[src/rtl/ps2_pkg.sv]
// Shared definitions for the PS/2 host-side blocks: FSM states, status word
// layout and default timing constants.
package ps2_pkg;

   typedef enum logic [2:0] {
      IDLE,
      INHIBIT,
      DATA,
      PARITY,
      STOP,
      ACKW,
      WAITIDLE
   } ps2_state_t;

   localparam int ST_DONE    = 11;
   localparam int ST_TIMEOUT = 10;
   localparam int ST_NACK    = 9;
   localparam int ST_BUSY    = 8;

   localparam int DEF_INHIBIT_CYCLES = 10000;    // 100 us at 100 MHz
   localparam int DEF_TIMEOUT_CYCLES = 1500000;  // 15 ms at 100 MHz

   function automatic logic odd_parity(input logic [7:0] i_byte);
      return ~^i_byte;
   endfunction

endpackage

[src/rtl/ps2_line_sync.sv]
// Two-flop synchroniser for the PS2C/PS2D pads plus a one-cycle pulse on each
// falling edge of the synchronised clock line.
module ps2_line_sync (
   input  logic clk,
   input  logic rst,
   input  logic i_ps2c,
   input  logic i_ps2d,
   output logic o_ps2c,
   output logic o_ps2d,
   output logic o_fall
);

   logic [1:0] r_c_sync;
   logic [1:0] r_d_sync;
   logic       r_c_prev;

   // Idle bus level is high, so the chain resets to 1 and reset release cannot
   // fake a falling edge.
   always_ff @(posedge clk or posedge rst) begin
      if (rst) begin
         r_c_sync <= 2'b11;
         r_d_sync <= 2'b11;
         r_c_prev <= 1'b1;
      end else begin
         // NOTE: non-blocking assignments let each flop take its neighbour's old value, forming a true shift chain.
         r_c_sync <= {r_c_sync[0], i_ps2c};
         r_d_sync <= {r_d_sync[0], i_ps2d};
         r_c_prev <= r_c_sync[1];
      end
   end

   assign o_ps2c = r_c_sync[1];
   assign o_ps2d = r_d_sync[1];
   assign o_fall = r_c_prev & ~r_c_sync[1];

endmodule

[src/rtl/ps2_host_tx.sv]
// Host-to-device PS/2 transmitter on the Wishbone-style bus: a CPU write starts a
// request-to-send frame; status and a level completion interrupt report the outcome.
module ps2_host_tx
   import ps2_pkg::*;
#(
   parameter int INHIBIT_CYCLES = DEF_INHIBIT_CYCLES,
   parameter int TIMEOUT_CYCLES = DEF_TIMEOUT_CYCLES
) (
   input  logic        clk,
   input  logic        rst,
   input  logic        STB,
   input  logic        WE,
   input  logic [31:0] DAT_I,
   output logic [31:0] DAT_O,
   output logic        ACK,
   output logic        INT,
   input  logic        ps2c_i,
   input  logic        ps2d_i,
   output logic        ps2c_oe,
   output logic        ps2d_oe
);

   localparam int CNT_MAX = (INHIBIT_CYCLES > TIMEOUT_CYCLES) ? INHIBIT_CYCLES : TIMEOUT_CYCLES;
   localparam int CW      = $clog2(CNT_MAX + 1);
   localparam logic [CW-1:0] INH_LAST = CW'(INHIBIT_CYCLES - 1);
   localparam logic [CW-1:0] INH_END  = CW'(INHIBIT_CYCLES);
   localparam logic [CW-1:0] TO_LAST  = CW'(TIMEOUT_CYCLES - 1);

   ps2_state_t    r_state;
   logic [7:0]    r_byte;
   logic [2:0]    r_bit;
   logic [CW-1:0] r_cnt;
   logic          r_busy, r_done, r_timeout, r_nack;
   logic          r_c_oe, r_d_oe;
   logic          r_wr_d, r_rd_d;

   logic w_wr, w_rd, w_wr_evt, w_rd_evt;
   logic w_c_sync, w_d_sync, w_fall, w_timeout;
   logic w_unused_dat;

   ps2_line_sync u_sync (
      .clk    (clk),
      .rst    (rst),
      .i_ps2c (ps2c_i),
      .i_ps2d (ps2d_i),
      .o_ps2c (w_c_sync),
      .o_ps2d (w_d_sync),
      .o_fall (w_fall)
   );

   assign w_wr         = STB & WE;
   assign w_rd         = STB & ~WE;
   assign w_wr_evt     = w_wr & ~r_wr_d;
   assign w_rd_evt     = w_rd & ~r_rd_d;
   assign w_timeout    = (r_state inside {DATA, PARITY, STOP, ACKW, WAITIDLE}) && (r_cnt == TO_LAST);
   assign w_unused_dat = ^DAT_I[31:8];

   assign ACK     = STB;
   assign INT     = r_done;
   assign ps2c_oe = r_c_oe;
   assign ps2d_oe = r_d_oe;

   always_comb begin
      // NOTE: default every bit before the selective writes so no latch is inferred.
      DAT_O             = '0;
      DAT_O[7:0]        = r_byte;
      DAT_O[ST_BUSY]    = r_busy;
      DAT_O[ST_NACK]    = r_nack;
      DAT_O[ST_TIMEOUT] = r_timeout;
      DAT_O[ST_DONE]    = r_done;
   end

   // Asynchronous reset releases both open-drain lines at once, even mid-frame.
   always_ff @(posedge clk or posedge rst) begin
      if (rst) begin
         r_state   <= IDLE;
         r_byte    <= '0;
         r_bit     <= '0;
         r_cnt     <= '0;
         r_busy    <= 1'b0;
         r_done    <= 1'b0;
         r_timeout <= 1'b0;
         r_nack    <= 1'b0;
         r_c_oe    <= 1'b0;
         r_d_oe    <= 1'b0;
         r_wr_d    <= 1'b0;
         r_rd_d    <= 1'b0;
      end else begin
         r_wr_d <= w_wr;
         r_rd_d <= w_rd;
         if (w_rd_evt) r_done <= 1'b0;
         if (r_state != IDLE) r_cnt <= r_cnt + 1'b1;

         if (w_timeout) begin
            r_c_oe    <= 1'b0;
            r_d_oe    <= 1'b0;
            r_timeout <= 1'b1;
            r_done    <= 1'b1;
            r_busy    <= 1'b0;
            r_state   <= IDLE;
         end else begin
            case (r_state)
               IDLE: if (w_wr_evt) begin
                  r_byte    <= DAT_I[7:0];
                  r_done    <= 1'b0;
                  r_timeout <= 1'b0;
                  r_nack    <= 1'b0;
                  r_busy    <= 1'b1;
                  r_c_oe    <= 1'b1;
                  r_cnt     <= '0;
                  r_state   <= INHIBIT;
               end
               INHIBIT: begin
                  // Start bit goes out one cycle before the clock line is released.
                  if (r_cnt == INH_LAST) r_d_oe <= 1'b1;
                  if (r_cnt == INH_END) begin
                     r_c_oe  <= 1'b0;
                     r_cnt   <= '0;
                     r_bit   <= '0;
                     r_state <= DATA;
                  end
               end
               DATA: if (w_fall) begin
                  r_d_oe <= ~r_byte[r_bit];
                  r_bit  <= r_bit + 3'd1;
                  if (r_bit == 3'd7) r_state <= PARITY;
               end
               PARITY: if (w_fall) begin
                  r_d_oe  <= ~odd_parity(r_byte);
                  r_state <= STOP;
               end
               STOP: if (w_fall) begin
                  r_d_oe  <= 1'b0;
                  r_state <= ACKW;
               end
               ACKW: if (w_fall) begin
                  if (w_d_sync) r_nack <= 1'b1;
                  r_state <= WAITIDLE;
               end
               WAITIDLE: if (w_c_sync && w_d_sync) begin
                  r_busy  <= 1'b0;
                  r_done  <= 1'b1;
                  r_state <= IDLE;
               end
               default: r_state <= IDLE;
            endcase
         end
      end
   end

endmodule

[config.mk]
export PLATFORM = ihp-sg13g2
export DESIGN_NAME = ps2_host_tx
export DESIGN_NICKNAME = d
export VERILOG_FILES = /design/src/rtl/ps2_pkg.sv /design/src/rtl/ps2_line_sync.sv /design/src/rtl/ps2_host_tx.sv
export SDC_FILE = /design/constraint.sdc
export NUM_CORES = 1
export LEC_CHECK = 0
export BUFFER_PORTS_ARGS = -buffer_cell sg13g2_buf_4
export CORE_ASPECT_RATIO = 0.9
export CORE_MARGIN = 20
export CORE_UTILIZATION = 54
export DETAILED_ROUTE_END_ITERATION = 16
export GPL_TIMING_DRIVEN = 0
export PLACE_DENSITY_LB_ADDON = 0.2
export SLEW_MARGIN = 20
export SYNTH_ARGS = -nofsm -noshare
export SYNTH_HDL_FRONTEND = slang
export SYNTH_SLANG_ARGS = --single-unit
[constraint.sdc]
create_clock -name clk -period 1.5 [get_ports clk]
set_input_delay 0.3 -clock clk [delete_from_list [all_inputs] [get_ports clk]]
set_output_delay 0.3 -clock clk [all_outputs]
set_load 0.05 [all_outputs]
Word level (Yosys, flattened, before mapping)
Index checks and enable logic that the tools add are counted.
Cells by class
  add/subtract/negate cells: 2
  $lt $le $gt $ge: 1
  equality and inequality tests: 24
  muxes and demuxes: 44
  bitwise operators: 12
  reduce and logical (&&, ||, !) cells: 21
Operators with widths (count)
  $mux 21: 4
  $eq 21x14->1 const B: 2
  $pmux 21 s2: 1
  $mux 3: 11
  $add 21x1->21 const B: 1
  $eq 21x21->1 const B: 1
  $pmux 3 s7: 1
  $mux 1: 20
  $ne 3x2->1 const B: 6
  $eq 3x3->1 const B: 4
  $reduce_and 5->1: 2
  $reduce_bool 5->1: 2
  $ne 3x3->1 const B: 3
  $reduce_and 3->1: 3
  $reduce_bool 3->1: 3
  $pmux 1 s2: 4
  $reduce_and 8->1: 1
  $reduce_bool 2->1: 4
  $reduce_xnor 8->1: 1
  $not 1->1: 7
  $eq 3x2->1 const B: 2
  $ne 2x1->1 const B: 3
  $pmux 3 s2: 1
  $and 1x1->1: 5
  10 further kinds: 12
Word-level totals
  register bits: 48
  input port bits: 38

Logic depth before layout (Yosys ltp)
Gate-level depths: netlist of the first run.
  word-level depth: 7
  depth in mapped cells: 8

By module
From an unflattened synthesis of the first run, not the netlist that was laid out.
Second synthesis, totals
  cells, all modules: 304
  area total of the unflattened synthesis: 4833.4 µm²
By module, submodules not included
  ps2_host_tx: times used 1, cells each 293, area an instance 4548.6 µm², sequential area each 2106.5 µm²
  ps2_line_sync: times used 1, cells each 11, area an instance 284.9 µm², sequential area each 244.9 µm²

Least setup slack after synthesis of the first run
Ideal clock, no wire load.
  path type: flip-flop to flip-flop
  start: reg r_cnt[0]
  end: reg r_cnt[20]
  arrival: 1.209 ns
  slack: 0.162 ns
  cell stages (with the launch flop): 7
  path buffers: 0
  period minus slack after synthesis: 1.338 ns
  cells stage by stage: dfrbpq_1 > and4_2 > nand4_1 > nor3_2 > nand3_1 > or3_1 > a21oi_1
On the way
  cells in the longest elaborated chain, start to end: 5
Ends and longest elaborated chain
  from (decl): line ps2_host_tx.sv:32  | logic [CW-1:0] r_cnt;
  from (signal assigned): line ps2_host_tx.sv:92  | if (r_state != IDLE) r_cnt <= r_cnt + 1'b1;
  $add 21x1->21: line ps2_host_tx.sv:92
  $mux 21: line ps2_host_tx.sv:92
  $mux 21, on equally long branches: line ps2_host_tx.sv:116, ps2_host_tx.sv:103
  $pmux 21 s2: line ps2_host_tx.sv:102  | case (r_state)
  $mux 21 *: line ps2_host_tx.sv:94  | if (w_timeout) begin
Mark *: on every way between the ends. The rest lies on a longest branch, timed or not.
A chain may end at the register's enable or synchronous reset.

Worst setup path in the final report of the first run
  start: reg r_cnt[0]
  end: reg r_cnt[18]
The elaborated chain is that of the path after synthesis.

==> run_summary.xml, run 1 <==
<?xml version="1.0" encoding="UTF-8"?>
<metrics>
  <group name="run_status">
    <metric name="status" unit="">finished, final reports clean</metric>
  </group>
  <group name="clock_network">
    <metric name="tritoncts_buffers" unit="">9</metric>
    <metric name="htree_num_levels" unit="">3</metric>
    <metric name="numClockSinks" unit="">48</metric>
    <metric name="clk_latency" unit="ns">0.23</metric>
    <metric name="cts.root.buffer_cell" unit="">sg13g2_buf_4</metric>
    <metric name="cts_buffer_depth" unit="">2</metric>
    <metric name="clock_tree_from_tritoncts" unit="">done</metric>
    <metric name="path_clk_slew" unit="ns">0.05</metric>
  </group>
  <group name="routing">
    <metric name="drtAntennaViolNets" unit="">0</metric>
    <metric name="dr.pass1.iters" unit="">4</metric>
    <metric name="total_wirelength_of_the_detailed_routed_design" unit="mm">8.51</metric>
    <metric name="via_per_inst" unit="">5.77</metric>
    <metric name="drt_first_iter_violations" unit="">106</metric>
    <metric name="routed-via-count" unit="">2136</metric>
    <metric name="routedWlPerCell" unit="um">23.0</metric>
    <metric name="drc_errors_left" unit="">0</metric>
  </group>
  <group name="sta">
    <metric name="setup_slack" unit="ns">0.102</metric>
    <metric name="grt_setup_unrepaired" unit="">no</metric>
    <metric name="hold_slack" unit="ns">0.185</metric>
    <metric name="final_period_minus_worst_setup_slack" unit="ns">1.40</metric>
    <metric name="final.period_utilization" unit="">0.932</metric>
    <metric name="worst_pin_slew" unit="ns">0.339</metric>
    <metric name="setup_viol" unit="">0</metric>
    <metric name="final-max-slew-violation-count" unit="">0</metric>
    <metric name="setup_skew" unit="ns">0.00623</metric>
    <metric name="max_fanout_violation_count" unit="">0</metric>
    <metric name="totalNegativeSetupSlack" unit="ns">0</metric>
    <metric name="timing.final.hold_violations" unit="">0</metric>
    <metric name="highest_clock_rate" unit="GHz">0.715</metric>
    <metric name="slew-limit-headroom" unit="">0.865</metric>
  </group>
  <group name="setup_path">
    <metric name="critical_path.endpoint_type" unit="">flip-flop</metric>
    <metric name="cp_cell_sequence" unit="">and4_2 -&gt; nand4_1 -&gt; buf_2 -&gt; nor3_2 -&gt; buf_2 -&gt; nand4_1 -&gt; xor2_1 -&gt; nor2_1</metric>
    <metric name="critical-path-top-delay-family" unit="">simple AND/OR/NAND/NOR gates</metric>
    <metric name="cp_slowest_cell" unit="">sg13g2_dfrbpq_2</metric>
    <metric name="critical_path.max_stage_delay" unit="ns">0.23</metric>
    <metric name="critPathLaunchType" unit="">flip-flop</metric>
    <metric name="crit_fanout" unit="">8</metric>
    <metric name="critPathKind" unit="">flip-flop to flip-flop</metric>
    <metric name="cp.required" unit="ns">1.60</metric>
    <metric name="worstPathArrival" unit="ns">1.50</metric>
    <metric name="crit_buf_inv" unit="">2</metric>
  </group>
  <group name="finish">
    <metric name="nNetsFinal" unit="">410</metric>
    <metric name="antenna-diode-count" unit="">0</metric>
    <metric name="area_delta_synth_final" unit="%">19.3</metric>
    <metric name="post_route_cells_drive_above_1_share" unit="">0.143</metric>
    <metric name="stdcell_count" unit="">370</metric>
    <metric name="multi_input_comb_area" unit="um2">2120</metric>
    <metric name="final_core_util" unit="">0.693</metric>
    <metric name="post-route-cell-area" unit="um2">5670</metric>
    <metric name="fillerInstances" unit="">397</metric>
    <metric name="area_used_by_sequential_logic_in_the_layout" unit="um2">2360</metric>
  </group>
  <group name="die">
    <metric name="design.portCount" unit="">74</metric>
    <metric name="starting_density_of_the_core" unit="">0.581</metric>
    <metric name="floorplan.die.height" unit="um">129</metric>
    <metric name="die_area" unit="um2">17900</metric>
    <metric name="die_span_in_x" unit="um">139</metric>
    <metric name="well_tap_count" unit="">0</metric>
    <metric name="rows" unit="">22</metric>
    <metric name="placeableCoreArea" unit="um2">8180</metric>
  </group>
  <group name="placed_design">
    <metric name="numPortBuffers" unit="">29</metric>
    <metric name="post_dp_cell_area" unit="um2">5410</metric>
    <metric name="gp_congestion" unit="">0.559</metric>
    <metric name="hpwlAfterDp" unit="mm">6.58</metric>
    <metric name="dp_slack" unit="ns">-0.150</metric>
    <metric name="post-place-cells" unit="">352</metric>
  </group>
  <group name="pwr">
    <metric name="max-vdd-ir-drop" unit="mV">6.20</metric>
    <metric name="leakage_component_of_the_power" unit="nW">191</metric>
    <metric name="post-layout-total-power" unit="mW">4.50</metric>
    <metric name="power_density" unit="nW/um2">794</metric>
  </group>
  <group name="global_routing">
    <metric name="grt_overflow_total" unit="">0</metric>
    <metric name="pin_count_of_the_biggest_net_entering_global_routing" unit="">9</metric>
    <metric name="track_usage" unit="">0.0673</metric>
    <metric name="antenna_violations_before_repair" unit="">0</metric>
    <metric name="grt_pass1_wl" unit="mm">13.5</metric>
    <metric name="number_of_global_route_vias_before_repair" unit="">2203</metric>
  </group>
  <group name="synth">
    <metric name="syn_avg_cell_area" unit="um2">16.4</metric>
    <metric name="synth_sequential_area_ratio" unit="">0.495</metric>
    <metric name="synth_cell_types" unit="">30</metric>
    <metric name="synthCells" unit="">290</metric>
    <metric name="cell_area_after_synthesis" unit="um2">4750</metric>
    <metric name="synth-seq-cells" unit="">48</metric>
    <metric name="synth_warnings" unit="">1</metric>
  </group>
  <group name="worst_hold_path">
    <metric name="holdCritPathClass" unit="">input pin to flip-flop</metric>
  </group>
  <group name="job">
    <metric name="max_cap_viol_count" unit="">0</metric>
  </group>
</metrics>
[final cells by class]
type,instances,area share
Sequential cell,48,0.416
Tie cell,20,0.0256
Timing Repair Buffer,52,0.108
Inverter,7,0.00672
Multi-Input combinational cell,199,0.373
Clock buffer,9,0.0230
Buffer,35,0.0477
[layout by cell type (no fill, tap or decap)]
master,netlist,final
sg13g2_inv_1,7,7
sg13g2_and2_1,13,13
sg13g2_nor4_1,4,2
sg13g2_nand4_1,7,7
sg13g2_xnor2_1,12,12
sg13g2_and4_2,1,1
sg13g2_buf_4,0,38
sg13g2_dfrbpq_2,0,5
sg13g2_or3_1,2,2
sg13g2_nor2b_1,8,8
sg13g2_nor3_2,1,2
sg13g2_nor3_1,3,2
sg13g2_nand3_1,18,18
sg13g2_nand2b_1,10,10
sg13g2_a21oi_1,8,8
sg13g2_nor2_1,30,30
sg13g2_xor2_1,10,10
sg13g2_dfrbpq_1,48,43
sg13g2_or2_1,4,4
sg13g2_and3_1,2,2
sg13g2_a22oi_1,1,1
sg13g2_mux4_1,2,2
sg13g2_buf_2,0,3
sg13g2_nor4_2,0,2
sg13g2_buf_1,34,53
sg13g2_and4_1,3,3
sg13g2_tielo,1,20
sg13g2_a221oi_1,2,2
sg13g2_nand3b_1,1,1
sg13g2_buf_8,1,2
sg13g2_or4_1,2,2
sg13g2_nand2_1,19,19
sg13g2_mux2_1,11,11
sg13g2_o21ai_1,25,25
[per-layer routing]
| metal | track usage | vias up | wire (um) | share of wire |
|---|---|---|---|---|
| Metal1 | - | 1146 | - | - |
| Metal2 | 0.159 | 938 | 4210 | 0.50 |
| Metal3 | 0.116 | 52 | 4060 | 0.48 |
| Metal4 | 0 | 0 | 237 | 0.028 |
| Metal5 | 0 | - | 0 | 0 |
[registers in the layout (all words and copies together), names as in the netlist]
name,cells
ps2d_oe,1
r_rd_d,1
r_wr_d,1
r_bit,3
r_cnt,21
INT,1
r_timeout,1
r_busy,1
ps2c_oe,1
u_sync.r_c_prev,1
u_sync.r_c_sync,2
r_byte,8
r_nack,1
r_state,3
u_sync.r_d_sync,2
[where the power goes]
part | internal (mW) | switching, mW
sequential | 2.22 | 0.262
combinational | 0.722 | 0.815
clock | 0.220 | 0.259
total | 3.17 | 1.34
[synthesized netlist by cell type]
master / n / area [um2]
sg13g2_and2_1: 13 / 118
sg13g2_and4_2: 1 / 16.3
sg13g2_and3_1: 2 / 25.4
sg13g2_or4_1: 2 / 29.0
sg13g2_a21oi_1: 8 / 72.6
sg13g2_nand4_1: 7 / 76.2
sg13g2_a22oi_1: 1 / 10.8
sg13g2_a221oi_1: 2 / 29.0
sg13g2_mux2_1: 11 / 200
sg13g2_nand2b_1: 10 / 90.7
sg13g2_nor4_1: 4 / 43.5
sg13g2_nor3_2: 1 / 16.3
sg13g2_nor3_1: 3 / 27.2
sg13g2_dfrbpq_1: 48 / 2350
sg13g2_o21ai_1: 25 / 227
sg13g2_xor2_1: 10 / 145
sg13g2_nand3b_1: 1 / 12.7
sg13g2_nor2_1: 30 / 218
sg13g2_and4_1: 3 / 43.5
sg13g2_tielo: 1 / 7.26
sg13g2_inv_1: 7 / 38.1
sg13g2_or3_1: 2 / 25.4
sg13g2_nand3_1: 18 / 163
sg13g2_buf_8: 1 / 23.6
sg13g2_nand2_1: 19 / 138
sg13g2_nor2b_1: 8 / 72.6
sg13g2_mux4_1: 2 / 76.2
sg13g2_or2_1: 4 / 36.3
sg13g2_xnor2_1: 12 / 174
sg13g2_buf_1: 34 / 247
[final timing paths]
kind	startpoint	end	slack, ns	cells after the start
setup / recovery	r_cnt[0]	r_cnt[18]	0.10	8
hold / removal	ps2d_i	u_sync.r_d_sync[0]	0.18	2
setup reg to reg	r_cnt[0]	r_cnt[18]	0.10	8
hold reg to reg	u_sync.r_d_sync[0]	u_sync.r_d_sync[1]	0.20	0
max in group asynchronous	rst	INT	0.33	6
min in group asynchronous	rst	r_byte[7]	0.45	3
[kinds of logic (layout without fill, tap and decap cells)]
family,count (synthesis),count (layout),share of synthesized area
AO/OA/AOI/OAI,36,36,0.0714
XOR/XNOR,22,22,0.0672
buffers and inverters,42,103,0.0649
flip-flops,48,48,0.495
multiplexers,13,13,0.0580
other,1,20,0.00153
AND/OR/NAND/NOR,128,128,0.242
[repair_timing]
| item | in CTS | in global routing |
|---|---|---|
| endpoints found under the hold margin | 0 | 0 |
| setup buffers | 3 | 6 |
| endpoints found under the setup margin | 11 | 21 |
| resized for setup | 2 | 11 |
| pin swaps | 2 | 2 |
| hold buffers | 0 | 0 |
Note: power is estimated with default switching activity, not from simulation.
==> run 2: changes to the inputs <==
- REMOVE_ABC_BUFFERS: default -> 1
==> run 2 against run 1 <==
Critical path depth decreased by 1. Maximum frequency decreased by 1.5%. Flip-flop and latch count unchanged. Via count decreased by 1.3%. Utilization decreased by 2.7 points. Clock skew increased by 0.0030 ns. Power decreased by 0.93%. Die area unchanged. Critical endpoint is now r_cnt[19]. Largest cell class unchanged.
==> run_summary.xml, run 2 (synthesis results as in run 1) <==
<?xml version="1.0" encoding="UTF-8"?>
<metrics>
  <group name="run_status">
    <metric name="status" unit="">finished, final reports clean</metric>
  </group>
  <group name="clock_network">
    <metric name="tritoncts_buffers" unit="">9</metric>
    <metric name="htree_num_levels" unit="">3</metric>
    <metric name="cts.root.buffer_cell" unit="">sg13g2_buf_4</metric>
    <metric name="clk_latency" unit="ns">0.23</metric>
    <metric name="clock_tree_from_tritoncts" unit="">done</metric>
    <metric name="ctsHoldBuffers" unit="">0</metric>
    <metric name="numClockSinks" unit="">48</metric>
    <metric name="path_clk_slew" unit="ns">0.05</metric>
    <metric name="cts_buffer_depth" unit="">2</metric>
  </group>
  <group name="worst_hold_path">
    <metric name="holdCritPathClass" unit="">input pin to flip-flop</metric>
  </group>
  <group name="sta">
    <metric name="max_fanout_violation_count" unit="">0</metric>
    <metric name="final.period_utilization" unit="">0.946</metric>
    <metric name="timing.final.hold_violations" unit="">0</metric>
    <metric name="slew-limit-headroom" unit="">0.777</metric>
    <metric name="worst_pin_slew" unit="ns">0.559</metric>
    <metric name="setup_skew" unit="ns">0.00919</metric>
    <metric name="final-max-slew-violation-count" unit="">0</metric>
    <metric name="final_period_minus_worst_setup_slack" unit="ns">1.42</metric>
    <metric name="setup_viol" unit="">0</metric>
    <metric name="setup_slack" unit="ns">0.0803</metric>
    <metric name="highest_clock_rate" unit="GHz">0.704</metric>
  </group>
  <group name="die">
    <metric name="die_area" unit="um2">17900</metric>
    <metric name="starting_density_of_the_core" unit="">0.581</metric>
    <metric name="design.portCount" unit="">74</metric>
    <metric name="placeableCoreArea" unit="um2">8180</metric>
    <metric name="well_tap_count" unit="">0</metric>
    <metric name="floorplan.die.height" unit="um">129</metric>
    <metric name="rows" unit="">22</metric>
    <metric name="die_span_in_x" unit="um">139</metric>
  </group>
  <group name="pwr">
    <metric name="power_switching" unit="mW">1.36</metric>
    <metric name="internal_power" unit="mW">3.10</metric>
    <metric name="leakage_component_of_the_power" unit="nW">199</metric>
    <metric name="power.share.clock" unit="">0.111</metric>
    <metric name="power_density" unit="nW/um2">819</metric>
    <metric name="post-layout-total-power" unit="mW">4.46</metric>
    <metric name="sw_frac_of_total" unit="">0.305</metric>
    <metric name="max-vdd-ir-drop" unit="mV">16.6</metric>
    <metric name="pwr-share-comb" unit="">0.331</metric>
    <metric name="pwr-share-seq" unit="">0.558</metric>
  </group>
  <group name="finish">
    <metric name="nNetsFinal" unit="">383</metric>
    <metric name="registers.top_by_ff_count" unit="">r_cnt</metric>
    <metric name="largest_register_ff_count" unit="">21</metric>
    <metric name="stdcell_count" unit="">343</metric>
    <metric name="antenna-diode-count" unit="">0</metric>
    <metric name="largestRegisters" unit="">r_cnt (21), r_byte (8)</metric>
    <metric name="area_delta_synth_final" unit="%">14.6</metric>
    <metric name="post_route_cells_drive_above_1_share" unit="">0.149</metric>
    <metric name="most-common-layout-cells" unit="">43 x sg13g2_dfrbpq_1, 40 x sg13g2_buf_4, 30 x sg13g2_nor2_1, 27 x sg13g2_buf_1, 25 x sg13g2_o21ai_1</metric>
    <metric name="layout.cells.most_common" unit="">sg13g2_dfrbpq_1</metric>
  </group>
  <group name="routing">
    <metric name="dr.pass1.iters" unit="">4</metric>
    <metric name="drtAntennaViolNets" unit="">0</metric>
    <metric name="drc_errors_left" unit="">0</metric>
    <metric name="routedWlPerCell" unit="um">25.2</metric>
    <metric name="drt_first_iter_violations" unit="">140</metric>
    <metric name="total_wirelength_of_the_detailed_routed_design" unit="mm">8.64</metric>
    <metric name="via_per_inst" unit="">6.15</metric>
    <metric name="routed-via-count" unit="">2109</metric>
  </group>
  <group name="setup_path">
    <metric name="rr_endpoint" unit="">r_cnt[19]</metric>
    <metric name="cp.required" unit="ns">1.61</metric>
    <metric name="cp_slowest_cell" unit="">sg13g2_dfrbpq_2</metric>
    <metric name="crit_path_frequent_cell" unit="">sg13g2_nand4_1</metric>
    <metric name="cp_cell_sequence" unit="">and4_2 -&gt; nand4_1 -&gt; nor3_2 -&gt; buf_2 -&gt; nand4_1 -&gt; xor2_1 -&gt; nor2_1</metric>
    <metric name="crit_fanout" unit="">8</metric>
    <metric name="critPathLaunchType" unit="">flip-flop</metric>
    <metric name="cp.depth" unit="">7</metric>
    <metric name="critPathKind" unit="">flip-flop to flip-flop</metric>
    <metric name="crit_path_end" unit="">r_cnt[19]</metric>
    <metric name="startpoint_of_the_worst_slack_reg_to_reg_timing_path" unit="">r_cnt[0]</metric>
    <metric name="critical-path-top-delay-family" unit="">simple AND/OR/NAND/NOR gates</metric>
    <metric name="crit_buf_inv" unit="">1</metric>
    <metric name="critical_path.max_stage_delay" unit="ns">0.24</metric>
    <metric name="worstPathArrival" unit="ns">1.53</metric>
    <metric name="setup.worst_path.start" unit="">r_cnt[0]</metric>
    <metric name="worst-r2r-cell-count" unit="">7</metric>
    <metric name="critical_path.endpoint_type" unit="">flip-flop</metric>
    <metric name="reg2reg_setup_slack" unit="ns">0.08</metric>
  </group>
  <group name="placed_design">
    <metric name="gp_congestion" unit="">0.521</metric>
    <metric name="numPortBuffers" unit="">29</metric>
    <metric name="dp_slack" unit="ns">-0.208</metric>
    <metric name="post-place-cells" unit="">322</metric>
    <metric name="hpwlAfterDp" unit="mm">6.62</metric>
  </group>
  <group name="global_routing">
    <metric name="gr_util_metal4" unit="">0.000541</metric>
    <metric name="grt.busiest_layer" unit="">Metal2</metric>
    <metric name="antenna_violations_before_repair" unit="">0</metric>
    <metric name="track_usage" unit="">0.0684</metric>
    <metric name="pin_count_of_the_biggest_net_entering_global_routing" unit="">9</metric>
    <metric name="number_of_global_route_vias_before_repair" unit="">2162</metric>
    <metric name="gr-usage-metal3" unit="">0.116</metric>
    <metric name="metal2_usage" unit="">0.163</metric>
    <metric name="grt_pass1_wl" unit="mm">13.8</metric>
    <metric name="grt_overflow_total" unit="">0</metric>
  </group>
  <group name="job">
    <metric name="max_cap_viol_count" unit="">0</metric>
  </group>
</metrics>
run 2: cell type report:
cell class,instances,area [um2]
clock buffers,9,131
flip-flops and latches,48,2360
multi-input cells,199,2110
repair buffers,60,664
inverters,7,38.1
tie cells,20,145
fillers,415,2740
run 2: power groups by stage:
stage | sequential [mW] | clock, mW | combinational (mW)
3_3_place_gp | 2.53 | 0 | 1.32
5_1_grt | 2.53 | 0.540 | 1.58
2_1_floorplan | 2.70 | 0 | 0.757
4_1_cts | 2.50 | 0.504 | 1.41
6_report | 2.49 | 0.494 | 1.48
3_5_place_dp | 2.49 | 0 | 1.44
run 2: worst min path at each step:
stage | start | end | slack [ns] | depth (start not counted)
after floorplan | u_sync.r_c_sync[0] | u_sync.r_c_sync[1] | 0.18 | 0
after global placement | u_sync.r_d_sync[0] | u_sync.r_d_sync[1] | 0.18 | 0
after detailed placement | u_sync.r_d_sync[0] | u_sync.r_d_sync[1] | 0.18 | 0
after CTS | ps2d_i | u_sync.r_d_sync[0] | 0.17 | 2
after global routing | ps2d_i | u_sync.r_d_sync[0] | 0.16 | 2
final | ps2d_i | u_sync.r_d_sync[0] | 0.18 | 2
run 2: metrics by stage:
step	utilization	TNS [ns]	area [um2]	hold WS, ns
finish	0.666	0	5450	0.182
global route	0.666	-0.0173	5450	0.158
CTS	0.652	0	5340	0.171
detailed placement	0.633	-1.37	5180	0.184
global placement	0.616	-18.84	5040	0.184
floorplan	-	0	4620	0.184
run 2: layer usage:
layer / routed length [um] / part of all wire / vias to the layer above
Metal1: - / - / 1094
Metal2: 4350 / 0.50 / 964
Metal3: 4160 / 0.48 / 51
Metal4: 134 / 0.016 / 0
Metal5: 0 / 0 / -
run 2: what timing repair did:
item,CTS,global route
setup buffers,5,10
pin swaps,4,5
gates resized for setup,2,8
endpoints found under the setup margin,17,23
